--- src/rtl/irq_controller.sv ---
// Parametrised interrupt/exception controller: fixed-priority arbitration,
// edge-latched maskable interrupts, level exceptions, EPC/Cause capture on trap.
module irq_controller #(
    parameter int          NSRC      = 5,
    parameter int          NEXC      = 1,
    parameter logic [31:0] VECTOR    = 32'h8000_0008,
    parameter logic [31:0] RESET_EPC = 32'h8000_0000
) (
    input  logic            i_clk,
    input  logic            i_rst,
    input  logic [NSRC-1:0] i_src,
    input  logic [31:0]     i_pc,
    input  logic            i_eret,
    input  logic            i_wr_en,
    input  logic [1:0]      i_addr,
    input  logic [31:0]     i_wr_data,
    output logic [31:0]     o_rd_data,
    output logic            o_take,
    output logic [31:0]     o_vector,
    output logic [31:0]     o_epc_out,
    output logic            o_kmode
);

    function automatic logic [NSRC-1:0] f_exc_mask();
        logic [NSRC-1:0] m;
        m = '0;
        for (int i = 0; i < NSRC; i++) begin
            if (i < NEXC) m[i] = 1'b1;
        end
        return m;
    endfunction

    localparam logic [NSRC-1:0] EXC_MASK = f_exc_mask();

    logic [NSRC-1:0] r_src_q;
    logic [NSRC-1:0] r_pending;
    logic [NSRC-1:0] r_mask;
    logic [31:0]     r_epc;
    logic [31:0]     r_cause;
    logic            r_kbit;

    logic [NSRC-1:0] w_rise;
    logic [NSRC-1:0] w_exc_req;
    logic [NSRC-1:0] w_int_elig;
    logic [NSRC-1:0] w_req;
    logic            w_take;
    logic            w_win_exc;
    logic [4:0]      w_win_idx;
    logic [NSRC-1:0] w_win_oh;
    logic [NSRC-1:0] w_snap;
    logic [31:0]     w_cause_nxt;
    logic [NSRC-1:0] w_clr_take;
    logic [NSRC-1:0] w_clr_w1c;
    logic [NSRC-1:0] w_pending_nxt;
    logic            w_wr_mask;
    logic            w_wr_cause;
    logic            w_wr_epc;
    logic            w_wr_status;

    // Exception lines are never latched, so rising edges only matter on interrupt lines.
    assign w_rise     = i_src & ~r_src_q & ~EXC_MASK;
    assign w_exc_req  = i_src & EXC_MASK;
    assign w_int_elig = r_pending & r_mask & ~EXC_MASK & {NSRC{~r_kbit}};
    assign w_req      = w_exc_req | w_int_elig;
    assign w_take     = |w_req;
    assign w_win_exc  = |w_exc_req;

    always_comb begin
        w_win_idx = '0;
        w_win_oh  = '0;
        for (int i = NSRC - 1; i >= 0; i--) begin
            if (w_req[i]) begin
                w_win_idx   = 5'(i);
                w_win_oh    = '0;
                w_win_oh[i] = 1'b1;
            end
        end
    end

    assign w_snap      = r_pending | w_exc_req;
    assign w_cause_nxt = {w_win_exc, 10'b0, w_win_idx, 16'(w_snap)};

    assign w_wr_mask   = i_wr_en && (i_addr == 2'd0);
    assign w_wr_cause  = i_wr_en && (i_addr == 2'd1) && !w_take;
    assign w_wr_epc    = i_wr_en && (i_addr == 2'd2) && !w_take;
    assign w_wr_status = i_wr_en && (i_addr == 2'd3) && !w_take;

    assign w_clr_take    = (w_take && !w_win_exc) ? w_win_oh : '0;
    assign w_clr_w1c     = w_wr_cause ? i_wr_data[NSRC-1:0] : '0;
    // A fresh edge on a line overrides any clear aimed at it in the same cycle.
    assign w_pending_nxt = (r_pending & ~(w_clr_take | w_clr_w1c)) | w_rise;

    always_ff @(posedge i_clk or posedge i_rst) begin
        if (i_rst) begin
            r_src_q   <= '0;
            r_pending <= '0;
            r_mask    <= '1;
        end else begin
            r_src_q   <= i_src;
            r_pending <= w_pending_nxt;
            if (w_wr_mask) r_mask <= i_wr_data[NSRC-1:0];
        end
    end

    always_ff @(posedge i_clk or posedge i_rst) begin
        if (i_rst) begin
            r_epc   <= RESET_EPC;
            r_cause <= '0;
            r_kbit  <= 1'b1;
        end else if (w_take) begin
            // Nested traps keep the EPC of the outermost one.
            r_kbit  <= 1'b1;
            r_cause <= w_cause_nxt;
            if (!r_kbit) r_epc <= i_pc;
        end else begin
            if (w_wr_epc) r_epc <= i_wr_data;
            if (w_wr_status) r_kbit <= i_wr_data[0];
            else if (i_eret) r_kbit <= 1'b0;
        end
    end

    always_comb begin
        o_rd_data = '0;
        case (i_addr)
            2'd0:    o_rd_data = 32'(r_mask);
            2'd1:    o_rd_data = r_cause;
            2'd2:    o_rd_data = r_epc;
            default: o_rd_data = {31'b0, r_kbit};
        endcase
    end

    assign o_take    = w_take;
    assign o_vector  = VECTOR;
    assign o_epc_out = r_epc;
    assign o_kmode   = r_kbit;

endmodule

--- config.mk ---
export PLATFORM = ihp-sg13g2
export DESIGN_NAME = irq_controller
export DESIGN_NICKNAME = d
export VERILOG_FILES = /design/src/rtl/irq_controller.sv
export SDC_FILE = /design/constraint.sdc
export NUM_CORES = 1
export LEC_CHECK = 0
export BUFFER_PORTS_ARGS = -buffer_cell sg13g2_buf_2
export CAP_MARGIN = 20
export CORE_ASPECT_RATIO = 1.75
export CORE_MARGIN = 35
export CORE_UTILIZATION = 43
export CTS_CLUSTER_SIZE = 6
export DETAILED_ROUTE_END_ITERATION = 12
export PLACE_DENSITY = 0.76
export SYNTH_ARGS = -nofsm -noshare
export SYNTH_HDL_FRONTEND = slang
export SYNTH_SLANG_ARGS = --single-unit
--- constraint.sdc ---
create_clock -name i_clk -period 1.5 [get_ports i_clk]
set_input_delay 0.225 -clock i_clk [delete_from_list [all_inputs] [get_ports i_clk]]
set_output_delay 0.225 -clock i_clk [all_outputs]
set_load 0.01 [all_outputs]
==> flow_summary.json, run 1 <==
{
  "endpoint_kind": "register",
  "grtUsageTotal_pct": 6.96,
  "grt_pass1_wl_um": 24800,
  "dieWidth_um": 155,
  "nWellTaps": 0,
  "drt_pass1_iterations": 4,
  "slowest_delay_ns": 0.23,
  "setup_viol": 0,
  "crit_chain": "nand3b_1, and2_2, nand2_2, nor2_2, inv_4, o21ai_1, buf_2, buf_2, a221oi_1",
  "arrival_ns": 1.41,
  "cts_tree": "built",
  "area_growth_syn_to_layout_pct": 28.9,
  "ys_warn_count": 1,
  "fin_crit_ns": 1.40,
  "avgSynthCellArea_um2": 15.0,
  "yosys.cell_types.count": 33,
  "synth_compound_area_share_pct": 15.5,
  "status": "finished clean",
  "drc": 0,
  "drt-total-wl_um": 18000,
  "grt_max_degree": 9,
  "htreeDepth": 3,
  "antenna_found_initial": 0,
  "power.share.clock_pct": 16.6,
  "place.detailed.hpwl_um": 16000,
  "ant_nets": 0,
  "drv_cap": 0,
  "critPathMostFrequentCell": "buf_2",
  "start_util_pct": 44.9,
  "finalHoldViolCount": 0,
  "relSlewSlack_pct": 89.6,
  "pin_count": 173,
  "min_delay_path_depth": 1,
  "ys_seq_area_share_pct": 50.1,
  "fin_tns_setup_ns": 0,
  "netlist_area_um2": 5480,
  "core-area_um2": 12200,
  "reg2reg_depth": 9,
  "power_density_nw_per_um2": 656,
  "ys_ff_latch": 56,
  "synth_cells": 365,
  "root_buffer": "buf_8",
  "rsz0062_at_grt": "no",
  "max-vdd-ir-drop_uv": 13100,
  "num_rows": 38,
  "worstMarginPinSlew_ns": 0.260,
  "clock-sinks": 56,
  "drtIter0Drc": 261,
  "switchingPower_w": 0.00117,
  "p_seq_share_pct": 58.4,
  "grt-ovfl-total": 0,
  "insertedDiodeCount": 0,
  "fp.dieArea_um2": 34100,
  "cellInternalPower_w": 0.00346,
  "crit_type": "reg -> reg",
  "io_buffers": 140,
  "yosys.area_share.simple_pct": 15.9,
  "drive_above_1_share_pct": 31.0,
  "yosys.area_share.xor_xnor_pct": 0,
  "wl_per_cell_um": 33.4,
  "stdcell_count": 538,
  "cts_buffers": 9,
  "place.gp.congestion": 0.623,
  "period_share_pct": 93.3,
  "final_max_slew_viol_count": 0,
  "clk_pin_slew_ns": 0.03,
  "dp.cells": 526,
  "synth_comb_area_leader": "buffers and inverters",
  "skew_ns": 0.00371,
  "drv_fanout": 0,
  "max_freq_mhz": 714,
  "p_leak_nw": 361,
  "num_vias": 2902,
  "synthMuxAreaShare_pct": 2.12,
  "pwr-share-comb_pct": 25.1,
  "cp.required_ns": 1.51,
  "cts.path.max_buffers": 2,
  "die_y_um": 219,
  "vias_per_cell": 5.39,
  "grt_pass1_vias": 2970,
  "hold_path.class": "in -> reg",
  "clock_latency_ns": 0.17,
  "cpMaxStageDelayCell": "dfrbpq_2",
  "power.share.switching_pct": 25.3,
  "start_kind": "register",
  "fin_nets": 615,
  "cp_max_fo": 8
}
synth_stat cells:
cell type | number | area, um2
inv_1 | 78 | 425
dfrbpq_1 | 56 | 2740
buf_1 | 44 | 319
nor2_1 | 33 | 240
a221oi_1 | 32 | 464
and2_1 | 28 | 254
o21ai_1 | 21 | 191
nand2_1 | 13 | 94.3
nor2b_1 | 9 | 81.6
a21oi_1 | 8 | 72.6
nand2b_1 | 6 | 54.4
a22oi_1 | 5 | 54.2
buf_8 | 5 | 118
a21o_1 | 4 | 50.8
mux2_2 | 3 | 59.9
nand3b_1 | 2 | 25.4
nand4_1 | 2 | 21.8
a21o_2 | 1 | 14.5
and2_2 | 1 | 10.9
and4_1 | 1 | 14.5
buf_4 | 1 | 14.5
inv_4 | 1 | 10.9
mux2_1 | 1 | 18.1
mux4_1 | 1 | 38.1
nand2_2 | 1 | 10.9
nand3_1 | 1 | 9.07
nor2_2 | 1 | 10.9
nor2b_2 | 1 | 12.7
nor3_1 | 1 | 9.07
nor4_1 | 1 | 10.9
or2_1 | 1 | 9.07
tiehi | 1 | 7.26
tielo | 1 | 7.26
cell type report:
| cell class | instances | area (um2) |
|---|---|---|
| Clock buffer | 9 | 212 |
| Tie cell | 32 | 232 |
| Timing Repair Buffer | 184 | 1600 |
| Fill cell | 692 | 5140 |
| Sequential cell | 56 | 2750 |
| Multi-Input combinational cell | 178 | 1830 |
| Inverter | 79 | 435 |
placed cells by master (no fill, tap or decap), types with 2 or more instances in the layout:
| master | count |
|---|---|
| buf_2 | 148 |
| inv_1 | 78 |
| dfrbpq_1 | 55 |
| buf_1 | 36 |
| nor2_1 | 33 |
| a221oi_1 | 32 |
| tielo | 30 |
| and2_1 | 28 |
| o21ai_1 | 21 |
| nand2_1 | 13 |
| nor2b_1 | 9 |
| buf_8 | 9 |
| a21oi_1 | 8 |
| nand2b_1 | 6 |
| a22oi_1 | 5 |
| a21o_1 | 4 |
| mux2_2 | 3 |
| nand3b_1 | 2 |
| nand4_1 | 2 |
| tiehi | 2 |
sequential cells by signal (all words and copies together) (netlist names):
name	flops
r_pending	5
o_kmode	1
r_src_q	4
r_cause	9
o_epc_out	32
r_mask	5
layer usage:
layer / wire length (um) / global-route usage, %
Metal5: 0 / 0
Metal4: 492 / 0
Metal3: 8510 / 11.6
Metal2: 8980 / 16.8
critical path, delay by kind of cell, from the launching register on:
family	cells	cell delay, ns
simple gates	4	0.47
compound gates	2	0.25
flops	1	0.23
buf+inv	3	0.29
logic make-up after synthesis:
group                  after synthesis
buffers and inverters              129
and+or+nand+nor                    102
AOI/OAI and AO/OA                   71
DFF                                 56
muxes                                5
other                                2
timing repair:
item                       CTS  global route
setup endpoints to repair    0            24
gates resized for setup      0             2
hold buffers                 0             0
setup buffers                0             3
through the flow:
step,instance area (um2),setup WS (ns),util (%),hold WS (ns),total power (W)
after floorplan,5700,0.0857,-,0.244,0.00327
after global placement,6820,0.122,55.9,0.251,0.00383
after detailed placement,6820,0.0333,55.9,0.264,0.00388
after CTS,7040,0.0105,57.7,0.130,0.00464
after global routing,7060,0.00416,57.9,0.120,0.00485
final,7060,0.100,57.9,0.145,0.00463
path summary, 6_finish.rpt:
kind                            startpoint             to  slack (ns)
worst max-delay path               o_kmode  o_epc_out[19]        0.10
worst min-delay path              i_src[1]     r_src_q[1]        0.14
worst max register to register     o_kmode  o_epc_out[19]        0.10
worst min register to register  r_src_q[4]   r_pending[4]        0.27
max in group asynchronous            i_rst  o_epc_out[24]        0.71
min in group asynchronous            i_rst    r_cause[16]        0.41
power groups by stage:
stage	clock (W)	sequential, W	combinational [W]
after floorplan	0	0.00271	0.000556
after global placement	0	0.00271	0.00112
after detailed placement	0	0.00272	0.00115
after CTS	0.000780	0.00271	0.00116
after global routing	0.000830	0.00274	0.00128
final	0.000767	0.00270	0.00116
Power figures use the tool's default switching activity.
==> run 2, diff against run 1 <==
--- a/config.mk
+++ b/config.mk
@@ -13,6 +13,7 @@
 export CTS_CLUSTER_SIZE = 6
 export DETAILED_ROUTE_END_ITERATION = 12
 export PLACE_DENSITY = 0.76
+export RECOVER_POWER = 100
 export SYNTH_ARGS = -nofsm -noshare
 export SYNTH_HDL_FRONTEND = slang
 export SYNTH_SLANG_ARGS = --single-unit
==> run 2 against run 1 <==
  * Setup slack worse by 0.0028 ns
  * Highest routed layer unchanged
  * Power down 1.7%
  * Largest power group unchanged
  * Die area unchanged
  * Global-route usage unchanged
  * Flip-flop and latch count unchanged
==> flow_summary.json, run 2 (synthesis results as in run 1) <==
{
  "setup_viol": 0,
  "grt_pass1_vias": 2970,
  "status": "finished clean",
  "max-vdd-ir-drop_uv": 12700,
  "cts_buffers": 9,
  "die_y_um": 219,
  "relSlewSlack_pct": 89.7,
  "period_share_pct": 93.5,
  "drt_pass1_iterations": 4,
  "fp.dieArea_um2": 34100,
  "endpoint_kind": "register",
  "insertedDiodeCount": 0,
  "p_leak_nw": 359,
  "drive_above_1_share_pct": 17.7,
  "layout_common_cells": "buf_1 (107), inv_1 (78), buf_2 (77)",
  "power.share.clock_pct": 16.9,
  "cp_max_fo": 8,
  "largest_reg_flops": 32,
  "pwr-share-comb_pct": 23.8,
  "power.share.switching_pct": 25.7,
  "grt-ovfl-total": 0,
  "cp.required_ns": 1.51,
  "pin_count": 173,
  "layout_commonest_cell": "buf_1",
  "cp-startpoint": "o_kmode",
  "num_rows": 38,
  "reg2reg_slack_ns": 0.1,
  "hold_path.class": "in -> reg",
  "wl_per_cell_um": 33.4,
  "cellInternalPower_w": 0.00338,
  "drtIter0Drc": 237,
  "io_buffers": 140,
  "finalInstanceArea_um2": 6930,
  "drv_fanout": 0,
  "r2r_start": "o_kmode",
  "dieWidth_um": 155,
  "place.gp.congestion": 0.623,
  "drt-total-wl_um": 18000,
  "antenna_found_initial": 0,
  "vias_per_cell": 5.48,
  "area_growth_syn_to_layout_pct": 26.5,
  "power.total_w": 0.00455,
  "worst_hold_startpoint": "i_src[1]",
  "finalHoldViolCount": 0,
  "crit_type": "reg -> reg",
  "htreeDepth": 3,
  "ant_nets": 0,
  "power_density_nw_per_um2": 657,
  "grt_max_degree": 9,
  "fin_nets": 615,
  "hold_buffers": 0,
  "fin_crit_ns": 1.40,
  "core-area_um2": 12200,
  "final_max_slew_viol_count": 0,
  "max_freq_mhz": 713,
  "root_buffer": "buf_8",
  "grtUsageTotal_pct": 6.96,
  "clock_latency_ns": 0.17,
  "clk_pin_slew_ns": 0.03,
  "arrival_ns": 1.42,
  "start_util_pct": 44.9,
  "fill_cells": 730,
  "place.detailed.hpwl_um": 16000,
  "fin_util_pct": 56.8,
  "skew_ns": 0.00381,
  "fin_tns_setup_ns": 0,
  "switchingPower_w": 0.00117,
  "nWellTaps": 0,
  "rsz0062_at_grt": "no",
  "place_area_um2": 6820,
  "clock-sinks": 56,
  "drv_cap": 0,
  "p_seq_share_pct": 59.4,
  "start_kind": "register",
  "cts_tree": "built",
  "num_vias": 2949,
  "worstMarginPinSlew_ns": 0.259,
  "drc": 0,
  "cts.path.max_buffers": 2,
  "grt_pass1_wl_um": 24800
}
[run 2: cell count changes in the layout (fill, tap and decap cells not counted)]
cell	delta
buf_1	+71
nor2b_1	+1
buf_2	-71
nor2b_2	-1
[run 2: worst max-delay path, cell delays in order, from the launching register on]
cell and delay (ns):
dfrbpq_2 0.23, nand3b_1 0.17, and2_2 0.16, nand2_2 0.07, nor2_2 0.07, inv_4 0.06
o21ai_1 0.08, buf_2 0.11, buf_2 0.12, a221oi_1 0.17
[run 2: final timing paths]
| kind | to | cells past startpoint |
|---|---|---|
| setup / recovery | o_epc_out[19] | 9 |
| hold / removal | r_src_q[1] | 1 |
| setup reg to reg | o_epc_out[19] | 9 |
| hold reg to reg | r_pending[4] | 1 |
| max in group asynchronous | r_pending[2] | 4 |
| min in group asynchronous | r_cause[16] | 3 |
[run 2: area by class of cell]
cell class / count / area [um2] / share of cell area (%)
Timing Repair Buffer: 184 / 1480 / 21.3
Tie cell: 32 / 232 / 3.35
Sequential cell: 56 / 2750 / 39.6
Multi-Input combinational cell: 178 / 1830 / 26.4
Inverter: 79 / 435 / 6.28
Clock buffer: 9 / 212 / 3.06
[run 2: per-layer routing]
metal   track usage [%]  vias up  wire length (um)
Metal5                0        -                 0
Metal4                0        0               504
Metal3             11.6       89              8530
Metal2             16.8     1354              8950
Metal1                -     1506                 -
[run 2: repair_timing]
action | 4_1_cts | 5_1_grt
setup buffers | 0 | 3
resized for setup | 0 | 2
endpoints found under the setup margin | 0 | 24
[run 2: through the flow]
stage | hold WS (ns) | setup slack, ns | std cells
after floorplan | 0.244 | 0.0857 | 395
after global placement | 0.251 | 0.122 | 526
after detailed placement | 0.264 | 0.0333 | 526
after CTS | 0.130 | 0.0105 | 535
after global routing | 0.123 | 0.00484 | 538
final | 0.144 | 0.0976 | 538
[run 2: power by group through the flow]
stage          Sequential, W  Combinational (W)  Clock (W)
2_1_floorplan        0.00271           0.000556          0
4_1_cts              0.00271            0.00116   0.000780
6_report             0.00270            0.00108   0.000768
5_1_grt              0.00274            0.00120   0.000830
3_3_place_gp         0.00271            0.00112          0
3_5_place_dp         0.00272            0.00115          0
